==> config.mk <==
export PLATFORM = asap7
export DESIGN_NAME = comb_sweep_harness_flat
export DESIGN_NICKNAME = d
export VERILOG_FILES = /design/src/rtl/comb_sweep_harness_pkg.sv /design/src/rtl/comb_sweep_harness_if.sv /design/src/rtl/comb_sweep_harness_misr_reg.sv /design/src/rtl/comb_sweep_harness.sv /design/src/flat_wrapper.sv
export SDC_FILE = /design/constraint.sdc
export NUM_CORES = 1
export LEC_CHECK = 0
export BUFFER_PORTS_ARGS = -buffer_cell BUFx2_ASAP7_75t_R
export CAP_MARGIN = 20
export CORE_MARGIN = 1.2
export CORE_UTILIZATION = 50
export CORNER = BC
export DETAILED_ROUTE_END_ITERATION = 10
export HOLD_SLACK_MARGIN = 15.0
export PLACE_DENSITY = 0.84
export SLEW_MARGIN = 20
export SYNTH_ARGS = -nofsm -noshare
export SYNTH_HDL_FRONTEND = slang
export SYNTH_SLANG_ARGS = --single-unit
==> constraint.sdc <==
# times in ps, capacitances in fF
create_clock -name clk -period 160 [get_ports clk]
set_input_delay 24 -clock clk [delete_from_list [all_inputs] [get_ports clk]]
set_output_delay 24 -clock clk [all_outputs]
set_load 2 [all_outputs]
==> src/rtl/comb_sweep_harness_pkg.sv <==
// Shared types, default MISR constants and the MISR step function for the
// exhaustive-sweep harness.
package comb_sweep_harness_pkg;

  typedef enum logic [1:0] {IDLE, APPLY, EMIT, DONE} state_e;

  localparam int          MISR_MAX_W = 64;
  localparam logic [15:0] DEF_POLY   = 16'h1021;
  localparam logic [15:0] DEF_SEED   = 16'hFFFF;

  // One MISR shift: left shift, conditional polynomial feedback from the MSB,
  // then fold in the response word. Operates on the low 'width' bits.
  function automatic logic [MISR_MAX_W-1:0] misr_step(
    input logic [MISR_MAX_W-1:0] sig,
    input logic [MISR_MAX_W-1:0] poly,
    input logic [MISR_MAX_W-1:0] din,
    input int unsigned           width
  );
    logic [MISR_MAX_W-1:0] mask;
    logic                  msb;
    mask = {MISR_MAX_W{1'b1}} >> (MISR_MAX_W - width);
    msb  = |(sig & (MISR_MAX_W'(1) << (width - 1)));
    return ((sig << 1) ^ (msb ? poly : '0) ^ din) & mask;
  endfunction

endpackage

==> src/rtl/comb_sweep_harness_if.sv <==
// Truth-table row stream: one row per swept input vector, valid/ready handshake.
interface comb_sweep_harness_if #(
  parameter int N_IN  = 7,
  parameter int N_OUT = 5
) ();

  logic             tt_valid;
  logic             tt_ready;
  logic [N_IN-1:0]  tt_addr;
  logic [N_OUT-1:0] tt_data;

  modport master (output tt_valid, output tt_addr, output tt_data, input tt_ready);
  modport slave  (input tt_valid, input tt_addr, input tt_data, output tt_ready);

endinterface

==> src/rtl/comb_sweep_harness_misr_reg.sv <==
// Signature register: seeds on reset or on request, folds one response word
// per step.
module comb_sweep_harness_misr_reg
  import comb_sweep_harness_pkg::*;
#(
  parameter int               MISR_W = 16,
  parameter int               N_OUT  = 5,
  parameter logic [MISR_W-1:0] POLY  = DEF_POLY,
  parameter logic [MISR_W-1:0] SEED  = DEF_SEED
) (
  input  logic              clk,
  input  logic              rst_n,
  input  logic              load_seed,
  input  logic              step,
  input  logic [N_OUT-1:0]  f_i,
  output logic [MISR_W-1:0] sig
);

  always_ff @(posedge clk or negedge rst_n) begin
    if (!rst_n) begin
      sig <= SEED;
    end else if (load_seed) begin
      sig <= SEED;
    end else if (step) begin
      sig <= MISR_W'(misr_step(MISR_MAX_W'(sig), MISR_MAX_W'(POLY),
                               MISR_MAX_W'(f_i), MISR_W));
    end
  end

endmodule

==> src/rtl/comb_sweep_harness.sv <==
// Drives every input vector of a combinational netlist in order, streams each
// sampled response as a truth-table row and compacts all rows into a MISR.
module comb_sweep_harness
  import comb_sweep_harness_pkg::*;
#(
  parameter int                N_IN   = 7,
  parameter int                N_OUT  = 5,
  parameter int                SETTLE = 1,
  parameter int                MISR_W = 16,
  parameter logic [MISR_W-1:0] POLY   = DEF_POLY,
  parameter logic [MISR_W-1:0] SEED   = DEF_SEED
) (
  input  logic                 clk,
  input  logic                 rst_n,
  input  logic                 start,
  input  logic                 abort,
  output logic [N_IN-1:0]      x_o,
  input  logic [N_OUT-1:0]     f_i,
  comb_sweep_harness_if.master tt,
  output logic                 busy,
  output logic                 done,
  output logic [MISR_W-1:0]    signature
);

  localparam int            CNT_W    = (SETTLE > 0) ? $clog2(SETTLE + 1) : 1;
  // One extra bit so the last-vector compare never aliases to vector 0.
  localparam logic [N_IN:0] LAST_VEC = {1'b0, {N_IN{1'b1}}};

  state_e           state_q, state_d;
  logic [N_IN:0]    vec_q;
  logic [CNT_W-1:0] cnt_q;
  logic [N_IN-1:0]  addr_p0;
  logic [N_OUT-1:0] data_p0;
  logic             vld_p0;
  logic             load_seed, sample, vec_clr, vec_inc, cnt_clr, cnt_inc;
  logic             settle_hit, last_vec;

  assign settle_hit = (cnt_q == CNT_W'(SETTLE));
  assign last_vec   = (vec_q == LAST_VEC);

  always_ff @(posedge clk or negedge rst_n) begin
    if (!rst_n) state_q <= IDLE;
    else        state_q <= state_d;
  end

  always_comb begin
    state_d   = state_q;
    load_seed = 1'b0;
    sample    = 1'b0;
    vec_clr   = 1'b0;
    vec_inc   = 1'b0;
    cnt_clr   = 1'b0;
    cnt_inc   = 1'b0;
    unique case (state_q)
      IDLE: begin
        if (start && !abort) begin
          state_d   = APPLY;
          load_seed = 1'b1;
          vec_clr   = 1'b1;
          cnt_clr   = 1'b1;
        end
      end
      APPLY: begin
        if (abort) begin
          state_d = IDLE;
          vec_clr = 1'b1;
          cnt_clr = 1'b1;
        end else if (settle_hit) begin
          state_d = EMIT;
          sample  = 1'b1;
          cnt_clr = 1'b1;
        end else begin
          cnt_inc = 1'b1;
        end
      end
      EMIT: begin
        if (abort) begin
          state_d = IDLE;
          vec_clr = 1'b1;
          cnt_clr = 1'b1;
        end else if (tt.tt_ready) begin
          if (last_vec) begin
            state_d = DONE;
          end else begin
            state_d = APPLY;
            vec_inc = 1'b1;
          end
        end
      end
      DONE:    state_d = IDLE;
      default: state_d = IDLE;
    endcase
  end

  // Stage p0: vector/settle counters and the captured truth-table row.
  always_ff @(posedge clk or negedge rst_n) begin
    if (!rst_n) begin
      vec_q   <= '0;
      cnt_q   <= '0;
      addr_p0 <= '0;
      data_p0 <= '0;
    end else begin
      if (vec_clr)      vec_q <= '0;
      else if (vec_inc) vec_q <= vec_q + (N_IN + 1)'(1);
      if (cnt_clr)      cnt_q <= '0;
      else if (cnt_inc) cnt_q <= cnt_q + CNT_W'(1);
      if (sample) begin
        addr_p0 <= vec_q[N_IN-1:0];
        data_p0 <= f_i;
      end
    end
  end

  assign vld_p0      = (state_q == EMIT);
  assign x_o         = vec_q[N_IN-1:0];
  assign busy        = (state_q == APPLY) || (state_q == EMIT);
  assign done        = (state_q == DONE);
  assign tt.tt_valid = vld_p0;
  assign tt.tt_addr  = addr_p0;
  assign tt.tt_data  = data_p0;

  comb_sweep_harness_misr_reg #(
    .MISR_W (MISR_W),
    .N_OUT  (N_OUT),
    .POLY   (POLY),
    .SEED   (SEED)
  ) u_misr (
    .clk       (clk),
    .rst_n     (rst_n),
    .load_seed (load_seed),
    .step      (sample),
    .f_i       (f_i),
    .sig       (signature)
  );

endmodule

==> src/flat_wrapper.sv <==
// flat-port wrapper written by rule: the top's interface ports become plain ports
module comb_sweep_harness_flat import comb_sweep_harness_pkg::*;
#(
  parameter int                N_IN   = 7,
  parameter int                N_OUT  = 5,
  parameter int                SETTLE = 1,
  parameter int                MISR_W = 16,
  parameter logic [MISR_W-1:0] POLY   = DEF_POLY,
  parameter logic [MISR_W-1:0] SEED   = DEF_SEED
)
  (clk, rst_n, start, abort, x_o, f_i, busy, done, signature, tt_tt_valid, tt_tt_addr, tt_tt_data, tt_tt_ready);
  comb_sweep_harness_if #(.N_IN(N_IN), .N_OUT(N_OUT)) tt_i ();
  input  logic clk;
  input  logic rst_n;
  input  logic start;
  input  logic abort;
  output logic [N_IN-1:0] x_o;
  input  logic [N_OUT-1:0] f_i;
  output logic busy;
  output logic done;
  output logic [MISR_W-1:0] signature;
  output wire logic [$bits(tt_i.tt_valid)-1:0] tt_tt_valid;
  output wire logic [$bits(tt_i.tt_addr)-1:0] tt_tt_addr;
  output wire logic [$bits(tt_i.tt_data)-1:0] tt_tt_data;
  input wire logic [$bits(tt_i.tt_ready)-1:0] tt_tt_ready;
  assign tt_tt_valid = tt_i.tt_valid;
  assign tt_tt_addr = tt_i.tt_addr;
  assign tt_tt_data = tt_i.tt_data;
  assign tt_i.tt_ready = tt_tt_ready;
  comb_sweep_harness #(.N_IN(N_IN), .N_OUT(N_OUT), .SETTLE(SETTLE), .MISR_W(MISR_W), .POLY(POLY), .SEED(SEED)) u_core (.clk(clk), .rst_n(rst_n), .start(start), .abort(abort), .x_o(x_o), .f_i(f_i), .tt(tt_i), .busy(busy), .done(done), .signature(signature));
endmodule
==> results.md, run 1 <==
* Library cells used by synthesis at 24
* CORE AREA at 58.0 sq um
* Root buf cell: BUFx2
* Synth area leader: DFFASRHQNx1
* Layout area overhead at 45.3%
* DIE HEIGHT at 10.1 um
* First-pass detailed-route iteration total at 3
* Crit. End Element: output pin
* Fmax at 5770 MHz
* Design area at 43.5 sq um
* Crit Path Category: reg -> out
* Post-synthesis share of cell area spent on xor and xnor gates at 0.0428
* I/O Buffers at 47
* Leakage at 0.0295 uW
* M2 WL at 228 um
* Simple-Gate Fraction of Synth Area at 0.164
* Ranking of synthesized cells by area: DFFASRHQNx1, AOI22x1, INVx1, BUFx2, AO21x1
* Clock Latency Late Sink at 39 ps
* DR WL/cell at 1.65 um
* Max VDD drop at 6.59 mV
* Post-synth ARST share at 1.00
* Worst path required time at 136 ps
* Area of the multi-input gates at 12.6 sq um
* Sequential fraction of the synthesis area at 0.494
* Dpl hpwl at 449 um
* Warnings from Yosys at 1
* Final WL at 660 um
* Post-synthesis adder-cell area fraction at 0
* Synth Register Bits at 39
* Placed Area at 38.0 sq um
* Net Switching at 349 uW
* Post-route ant nets at 0
* Pwr Total at 1060 uW
* Drt drc at 0
* Final Hold Fails at 0
* Clk_skew at 3.52 ps
* WL M4 at 80 um
* Total grt overflow at 0
* Unrepaired setup endpoints after global routing: yes
* Status: finished, violations left
* Clock share of power at 0.205
* Share of layout cells above drive strength 1 at 0.481
* Post-Syn Area at 29.9 sq um
* Worst Setup Slack, final at -13.2 ps
* Final Critical Period at 173 ps
* Failing checks: negative setup slack
* CTS buffer count at 5
* Starting Density at 0.517
* Clock slew at reported path FFs at 25 ps
* Largest net degree at the start of global routing at 22
* Rows at 28
* Total GRT Usage at 0.0775
* Internal power at 709 uW
* CP Max Fanout at 3
* Final setup vio count at 41
* First-pass GRT wire length at 1020 um
* Worst EP arrival at 149 ps
* Max-slew violations at 0
* Cells after synthesis at 209
* Comb pwr share at 0.377
* Share of the synthesized area in the top cell type at 0.494
* Avg Synthesized Cell Area at 0.143 sq um
* HP Class: in -> async
* Clock Tree Buf Depth at 2
* Vias in the first global route at 2270
* # IOs at 48
* Vias per cell at 5.94
* CTS Sinks at 39
* Register Area at 14.8 sq um
* Tcrit/Tclk final at 1.08
* Top cells by count, synth: DFFASRHQNx1, INVx1, AOI22x1
* Max_cap viols at 0
* Sw frac at 0.330
* H-tree levels at 2
* GP Congestion at 0.535
* Top_reg_cell synth: DFFASRHQNx1
* CTS tree: done
* Largest family of logic cells by synthesized area: compound AO/OA/AOI/OAI gates
* Die Span X at 10.1 um
* Final net count at 354
* Via count at 2383
* N_diodes at 0
* Flop pwr share at 0.417
* M3 routed WL at 331 um
* Number of fill cells at 288
* Slew @ Worst Pin at 46.5 ps
* Compound-Gate Fraction of Synth Area at 0.183
* PwrDens at 24300 nW/um^2
* 1st-iter DRT viols at 55
* Relative slew slack at 0.855
* Die area at 103 sq um
* Crit start category: flip-flop
-- stage by stage --
stage	hold WS (ps)	util	setup WS [ps]	TNS, ps	std cells
5_1_grt	15.4	0.751	-17.2	-475	401
6_report	17.7	0.751	-13.2	-348	401
3_5_place_dp	29.2	0.656	-9.48	-51.8	361
4_1_cts	17.1	0.711	-13.1	-342	390
2_1_floorplan	-1.79	-	-16.3	-89.6	247
3_3_place_gp	29.2	0.656	-6.01	-30.5	361
-- state kept, by name, summed over array words and instances, names as in the netlist --
signal,count
u_core.u_misr.sig,16
u_core.tt.tt_data,5
u_core.vec_q,8
u_core.cnt_q,1
u_core.tt.tt_addr,7
u_core.state_q,2
-- layout by cell type (no fill, tap or decap), drive strengths merged --
| cell type | n |
|---|---|
| AND2 | 8 |
| AND3 | 8 |
| AND4 | 2 |
| AND5 | 3 |
| AO21 | 12 |
| AOI22 | 17 |
| BUF | 118 |
| DFFASRHQN | 39 |
| INV | 41 |
| NAND2 | 11 |
| NOR2 | 6 |
| OA21 | 10 |
| OA211 | 5 |
| OAI21 | 3 |
| OR2 | 1 |
| OR3 | 6 |
| OR4 | 6 |
| OR5 | 2 |
| TIEHI | 39 |
| XNOR2 | 2 |
| XOR2 | 6 |
-- metal layers --
layer	GRT usage	share of wire
M4	0.0298	0.12
M5	0.0218	0.029
M6	0	0
M7	0	0
M3	0.155	0.50
M2	0.171	0.35
-- power by group through the flow --
| stage | clock, uW | combinational (uW) | sequential, uW |
|---|---|---|---|
| final | 217 | 399 | 442 |
| after floorplan | 0 | 238 | 446 |
| after global routing | 230 | 420 | 446 |
| after CTS | 217 | 383 | 441 |
| after global placement | 0 | 355 | 450 |
| after detailed placement | 0 | 358 | 451 |
-- critical path, cell delays in order (launching register included) --
cell         delay, ps
DFFASRHQNx1         52
BUFx3               21
XOR2x2              24
BUFx3               13
-- logic make-up (layout without fill, tap and decap cells) --
| group | Yosys count | in the layout |
|---|---|---|
| AO/OA/AOI/OAI | 47 | 47 |
| XOR/XNOR | 8 | 8 |
| buffers and inverters | 61 | 159 |
| flip-flops | 39 | 39 |
| other | 1 | 39 |
| AND/OR/NAND/NOR | 53 | 53 |
-- area by class of cell --
type	count	share of cell area
clock buffers	8	0.0171
inverters	41	0.0439
multi-input cells	108	0.290
flip-flops and latches	39	0.340
well taps	56	0.0375
tie cells	39	0.0392
repair buffers	110	0.233
-- final timing paths --
path | startpoint | end | slack [ps] | depth (start not counted)
worst max register to register | u_core.state_q[0]$_DFFE_PN0P_ | u_core.tt.tt_addr[6]$_DFFE_PN0P_ | -13 | 7
worst min-delay path | rst_n | u_core.tt.tt_addr[2]$_DFFE_PN0P_ | 18 | 4
min in group clk | f_i[2] | u_core.u_misr.sig[2]$_DFFE_PN1P_ | 18 | 4
worst max-delay path | u_core.state_q[1]$_DFFE_PN0P_ | busy | -13 | 3
max in group asynchronous | rst_n | u_core.u_misr.sig[5]$_DFFE_PN1P_ | 112 | 4
worst min register to register | u_core.u_misr.sig[12]$_DFFE_PN1P_ | u_core.u_misr.sig[13]$_DFFE_PN1P_ | 40 | 1
-- repair_timing --
item,CTS,global route
gates resized for setup,22,29
setup endpoints to repair,28,45
hold endpoints to repair,51,0
pin swaps,12,12
cloned,0,4
setup buffers,11,8
hold buffers,10,0
Note: power is estimated with default switching activity, not from simulation.
==> inputs of run 2 (changes only) <==
--- a/config.mk
+++ b/config.mk
@@ -5,7 +5,7 @@
 export SDC_FILE = /design/constraint.sdc
 export NUM_CORES = 1
 export LEC_CHECK = 0
-export BUFFER_PORTS_ARGS = -buffer_cell BUFx2_ASAP7_75t_R
+export BUFFER_PORTS_ARGS = -buffer_cell BUFx3_ASAP7_75t_R
 export CAP_MARGIN = 20
 export CORE_MARGIN = 1.2
 export CORE_UTILIZATION = 50
==> constraint.sdc (replaced) <==
# times in ps, capacitances in fF
create_clock -name clk -period 160 [get_ports clk]
set_input_delay 16 -clock clk [delete_from_list [all_inputs] [get_ports clk]]
set_output_delay 16 -clock clk [all_outputs]
set_load 2 [all_outputs]
==> results.md, run 2 (synthesis gave the netlist of run 1 again) <==
* Status: finished, violations left
* Failing checks: negative setup slack
* Worst Setup EP: busy
* Tcrit/Tclk final at 1.05 (-0.0307)
* Drt drc at 0 (unchanged)
* Final Critical Period at 168 ps (-4.91 ps)
* Worst reg-to-reg setup slack at -8 ps (+5 ps)
* N_diodes at 0 (unchanged)
* Rows at 28 (unchanged)
* Clock slew at reported path FFs at 25 ps (about the same)
* Final WL at 607 um (-8.0%)
* FF-to-FF End: u_core.vec_q[2]$_DFFE_PN0P_
* Final setup vio count at 25 (-39%)
* I/O Buffers at 47 (unchanged)
* GP Congestion at 0.541 (+1.1%)
* Crit path from: u_core.state_q[0]$_DFFE_PN0P_
* WL M4 at 65 um (-19%)
* Design area at 42.2 sq um (-3.1%)
* CP Max Fanout at 7 (+4)
* Largest Register: u_core.u_misr.sig
* Layout area overhead at 40.8%
* CTS tree: done
* Clock Latency Late Sink at 38 ps (about the same)
* Worst path max stage delay at 45 ps (-7 ps)
* M2 WL at 221 um (-3.1%)
* Hold depth at 5
* HP Class: in -> reg
* Crit. End Element: output pin
* Worst EP arrival at 152 ps (+3 ps)
* Max_cap viols at 0 (unchanged)
* DR WL/cell at 1.53 um (-7.1%)
* Total GRT Usage at 0.0747 (-0.00276)
* Commonest non-fill, non-tap cells in the layout: BUFx3, DFFASRHQNx1, TIEHIx1, INVx1, BUFx2
* Die area at 103 sq um (unchanged)
* FF-to-FF path depth at 4 (-3)
* Largest net degree at the start of global routing at 29 (+32%)
* M3 routed WL at 300 um (-9.4%)
* Via count at 2402 (+0.80%)
* First-pass detailed-route iteration total at 2 (-1)
* Final Hold Fails at 0 (unchanged)
* Die Span X at 10.1 um (unchanged)
* Crit Path Category: reg -> out
* PwrDens at 25400 nW/um^2 (+4.4%)
* Dpl hpwl at 423 um (-5.6%)
* Most common cell after layout, fill and taps aside: BUFx3
* H-tree levels at 2 (unchanged)
* Leakage at 0.0277 uW (-6.1%)
* Post-route ant nets at 0 (unchanged)
* Max VDD drop at 4.73 mV (-28%)
* Clk_skew at 3.15 ps (-0.369 ps)
* First-pass GRT wire length at 997 um (-2.4%)
* Largest register FFs at 16 (unchanged)
* CTS Sinks at 39 (unchanged)
* Critical Path, Cell by Cell: BUFx6f -> BUFx6f -> XOR2x2 -> BUFx3
* Total grt overflow at 0 (unchanged)
* DIE HEIGHT at 10.1 um (unchanged)
* 1st-iter DRT viols at 56 (+1.8%)
* Max-slew violations at 0 (unchanged)
* End-of-flow core utilization at 0.728 (-0.0231)
* Clock Tree Buf Depth at 2 (unchanged)
* # IOs at 48 (unchanged)
* Starting Density at 0.517 (unchanged)
* CTS buffer count at 5 (unchanged)
* Worst Setup Slack, final at -8.32 ps (+4.91 ps)
* Share of layout cells above drive strength 1 at 0.443 (-0.0383)
* Placed Area at 38.4 sq um (+0.96%)
* Vias in the first global route at 2253 (-0.75%)
* Pwr Total at 1070 uW (+1.2%)
* Worst reg2reg startpoint: u_core.vec_q[0]$_DFFE_PN0P_
* Hold Path Origin: f_i[4]
* Root buf cell: BUFx2
* CP max-delay cell: DFFASRHQNx1
* Critical path's most frequent cell: BUFx6f
* Crit start category: flip-flop
* Worst path required time at 144 ps (+8 ps)
* Fmax at 5940 MHz (+2.9%)
* CORE AREA at 58.0 sq um (unchanged)
* Relative slew slack at 0.691 (-0.164)
* Vias per cell at 6.05 (+1.8%)
* Unrepaired setup endpoints after global routing: yes
* Slew @ Worst Pin at 98.9 ps (+52.4 ps)
* Final net count at 350 (-1.1%)
[run 2: power by group]
part | leakage [uW] | internal, uW | switching, uW | total (uW)
Combinational | 0.0226 | 223 | 191 | 414
Sequential | 0.00456 | 405 | 34.8 | 439
Clock | 0.000533 | 100 | 117 | 217
Total | 0.0277 | 728 | 343 | 1070
[run 2: metrics by stage]
stage | TNS, ps | worst slack, ps | hold WS, ps | std cells
after floorplan | -89.6 | -16.3 | -9.79 | 247
after global placement | -46.6 | -7.38 | 31.2 | 358
after detailed placement | -69.9 | -9.64 | 31.5 | 358
after CTS | -80.5 | -8.15 | 19.9 | 395
after global routing | -231 | -13.1 | 18.6 | 397
final | -104 | -8.32 | 20.5 | 397
[run 2: worst min path at each step]
stage | endpoint | slack (ps)
2_1_floorplan | u_core.u_misr.sig[0]$_DFFE_PN1P_ | -10
3_3_place_gp | u_core.state_q[0]$_DFFE_PN0P_ | 31
3_5_place_dp | u_core.state_q[0]$_DFFE_PN0P_ | 32
4_1_cts | u_core.u_misr.sig[2]$_DFFE_PN1P_ | 20
5_1_grt | u_core.u_misr.sig[4]$_DFFE_PN1P_ | 19
6_report | u_core.u_misr.sig[4]$_DFFE_PN1P_ | 21
[run 2: worst max-delay path, delay by kind of cell (launching register included)]
| family | cells | cell delay [ps] |
|---|---|---|
| buffers and inverters | 3 | 45 |
| DFF | 1 | 45 |
| xor gates and xnor gates | 1 | 23 |
[run 2: layout make-up]
type                    instances  area [sq um]
clock buffers                   8         0.744
fillers                       336          15.8
inverters                      41          1.85
multi-input cells             108          11.8
flip-flops and latches         39          14.8
well taps                      56          1.63
tie cells                      39          1.71
repair buffers                106          9.68
[run 2: what timing repair did]
action                                 CTS  global route
setup buffers                            8             1
endpoints found under the hold margin   52             0
gates resized for setup                  8            10
cloned                                   1             1
hold buffers                            20             0
setup endpoints to repair               19            42
pin swaps                                7             5
[run 2: layer usage]
| layer | track usage | share of wire |
|---|---|---|
| M2 | 0.160 | 0.36 |
| M3 | 0.155 | 0.49 |
| M4 | 0.0282 | 0.11 |
| M5 | 0.0189 | 0.033 |
| M6 | 0 | 0 |
| M7 | 0 | 0 |
==> inputs of run 3 (changes only) <==
--- a/config.mk
+++ b/config.mk
@@ -7,6 +7,7 @@
 export LEC_CHECK = 0
 export BUFFER_PORTS_ARGS = -buffer_cell BUFx3_ASAP7_75t_R
 export CAP_MARGIN = 20
+export CORE_ASPECT_RATIO = 1.1
 export CORE_MARGIN = 1.2
 export CORE_UTILIZATION = 50
 export CORNER = BC
==> results.md, run 3 (synthesis gave the netlist of run 1 again) <==
* Crit Path Category: reg -> reg
* First-pass GRT wire length at 1030 um (+2.8%)
* CP Max Fanout at 6 (-1)
* Final std cells w/o fill at 402 (+1.3%)
* CORE AREA at 57.1 sq um (-1.5%)
* Final Hold Fails at 0 (unchanged)
* Largest net degree at the start of global routing at 35 (+21%)
* Clock Latency Late Sink at 39 ps (about the same)
* Clock slew at reported path FFs at 27 ps (+2 ps)
* Crit. End Element: flip-flop
* Status: finished, violations left
* Vias in the first global route at 2246 (-0.31%)
* 1st-iter DRT viols at 19 (-66%)
* Leakage at 0.0286 uW (+3.3%)
* Clk_skew at 2.95 ps (-0.204 ps)
* FF-to-FF path depth at 4 (unchanged)
* Crit start category: flip-flop
* Starting Density at 0.525 (+0.00805)
* Die Span X at 9.78 um (-3.6%)
* Via count at 2413 (+0.46%)
* FF-to-FF End: u_core.vec_q[3]$_DFFE_PN0P_
* Final net count at 353 (+0.86%)
* Commonest non-fill, non-tap cells in the layout: BUFx3, DFFASRHQNx1, TIEHIx1, INVx1, BUFx2
* Largest register FFs at 16 (unchanged)
* Worst reg2reg startpoint: u_core.vec_q[6]$_DFFE_PN0P_
* Sw frac at 0.340 (+0.0197)
* CTS tree: done
* CTS buffer count at 5 (unchanged)
* Max-slew violations at 0 (unchanged)
* Total GRT Usage at 0.0756 (+0.000888)
* Vias per cell at 6.00 (-0.79%)
* I/O Buffers at 47 (unchanged)
* # IOs at 48 (unchanged)
* Largest Register: u_core.u_misr.sig
* Worst path required time at 186 ps (+42 ps)
* Share of layout cells above drive strength 1 at 0.465 (+0.0223)
* Worst reg-to-reg setup slack at -11 ps (-3 ps)
* Max VDD drop at 5.65 mV (+19%)
* Clock share of power at 0.175 (-0.028)
* Setup_tns at -204 ps (-99.7 ps)
* Inst Count DP at 355 (-0.84%)
* Relative slew slack at 0.625 (-0.0662)
* Drt drc at 0 (unchanged)
* HP Class: in -> async
* Final Critical Period at 171 ps (+2.59 ps)
* Comb pwr share at 0.404 (+0.017)
* Fmax at 5850 MHz (-1.5%)
* Failing checks: negative setup slack
* Root buf cell: BUFx2
* Flop pwr share at 0.421 (+0.010)
* End-of-flow core utilization at 0.751 (+0.0236)
* Die area at 103 sq um (about the same)
* Net Switching at 355 uW (+3.5%)
* Unrepaired setup endpoints after global routing: yes
* Final setup vio count at 30 (+20%)
* PwrDens at 24300 nW/um^2 (-4.1%)
* Max_cap viols at 0 (unchanged)
* Number of fill cells at 296 (-12%)
* CTS Sinks at 39 (unchanged)
* N_diodes at 0 (unchanged)
* Rows at 29 (+3.6%)
* Most common cell after layout, fill and taps aside: BUFx3
* Slew @ Worst Pin at 120 ps (+21.2 ps)
* Tcrit/Tclk final at 1.07 (+0.0162)
* First-pass detailed-route iteration total at 2 (unchanged)
* Total grt overflow at 0 (unchanged)
* Worst EP arrival at 197 ps (+45 ps)
* Layout area overhead at 43.2%
* Final WL at 642 um (+5.8%)
* DIE HEIGHT at 10.5 um (+3.7%)
* Worst Setup Slack, final at -10.9 ps (-2.59 ps)
* Post-route ant nets at 0 (unchanged)
* Dpl hpwl at 429 um (+1.4%)
* Clock Tree Buf Depth at 2 (unchanged)
* H-tree levels at 2 (unchanged)
* DR WL/cell at 1.60 um (+4.5%)
* Pwr Total at 1040 uW (-2.5%)
* GP Congestion at 0.526 (-2.8%)
* Internal power at 689 uW (-5.3%)
[run 3: what timing repair did]
action / 4_1_cts / 5_1_grt
endpoints found under the setup margin: 10 / 41
setup buffers: 11 / 6
gates resized for setup: 12 / 13
endpoints found under the hold margin: 52 / 0
hold buffers: 20 / 0
gates cloned: 1 / 1
pin swaps: 18 / 12
[run 3: layout make-up]
class | instances | area [sq um] | area share
Clock buffer | 6 | 0.437 | 0.0102
Clock inverter | 2 | 0.146 | 0.00340
Inverter | 41 | 1.85 | 0.0432
Multi-Input combinational cell | 108 | 12.1 | 0.283
Sequential cell | 39 | 14.8 | 0.345
Tap cell | 58 | 1.69 | 0.0394
Tie cell | 39 | 1.71 | 0.0398
Timing Repair Buffer | 109 | 10.1 | 0.237
[run 3: how the worst max path moves through the flow]
stage | startpoint | end | slack, ps
final | u_core.vec_q[6]$_DFFE_PN0P_ | u_core.vec_q[3]$_DFFE_PN0P_ | -11
after global routing | u_core.state_q[0]$_DFFE_PN0P_ | busy | -15
after CTS | u_core.state_q[1]$_DFFE_PN0P_ | busy | -10
after detailed placement | u_core.vec_q[6]$_DFFE_PN0P_ | u_core.vec_q[4]$_DFFE_PN0P_ | -12
after global placement | u_core.vec_q[6]$_DFFE_PN0P_ | u_core.vec_q[2]$_DFFE_PN0P_ | -8
after floorplan | u_core.vec_q[1]$_DFFE_PN0P_ | u_core.vec_q[2]$_DFFE_PN0P_ | -16
[run 3: layer usage]
| metal | track usage | routed length [um] | vias to the layer above | share of wire |
|---|---|---|---|---|
| M7 | 0 | 0 | - | 0 |
| M6 | 0 | 0 | 0 | 0 |
| M5 | 0.0253 | 26 | 0 | 0.040 |
| M4 | 0.0225 | 59 | 32 | 0.092 |
| M3 | 0.164 | 328 | 161 | 0.51 |
| M2 | 0.155 | 228 | 1313 | 0.36 |
| M1 | - | - | 907 | - |
[run 3: critical path: stages, from the launching register on]
cell and delay, ps:
DFFASRHQNx1 47, OR4x1 28, OR5x2 44, NAND2x2 16, OA211x2 21
[run 3: power by group through the flow]
stage	sequential, uW	combinational [uW]	clock (uW)
2_1_floorplan	446	238	0
3_3_place_gp	449	382	0
3_5_place_dp	450	386	0
4_1_cts	440	411	182
5_1_grt	443	442	191
6_report	439	422	183
[run 3: metrics by stage]
| step | hold WS [ps] | cell area (sq um) | setup WS [ps] |
|---|---|---|---|
| finish | 17.7 | 42.9 | -10.9 |
| global route | 18.5 | 42.9 | -15.1 |
| CTS | 18.3 | 41.7 | -9.86 |
| detailed placement | 32.1 | 38.1 | -12.0 |
| global placement | 31.4 | 38.1 | -8.04 |
| floorplan | -9.79 | 31.9 | -16.3 |
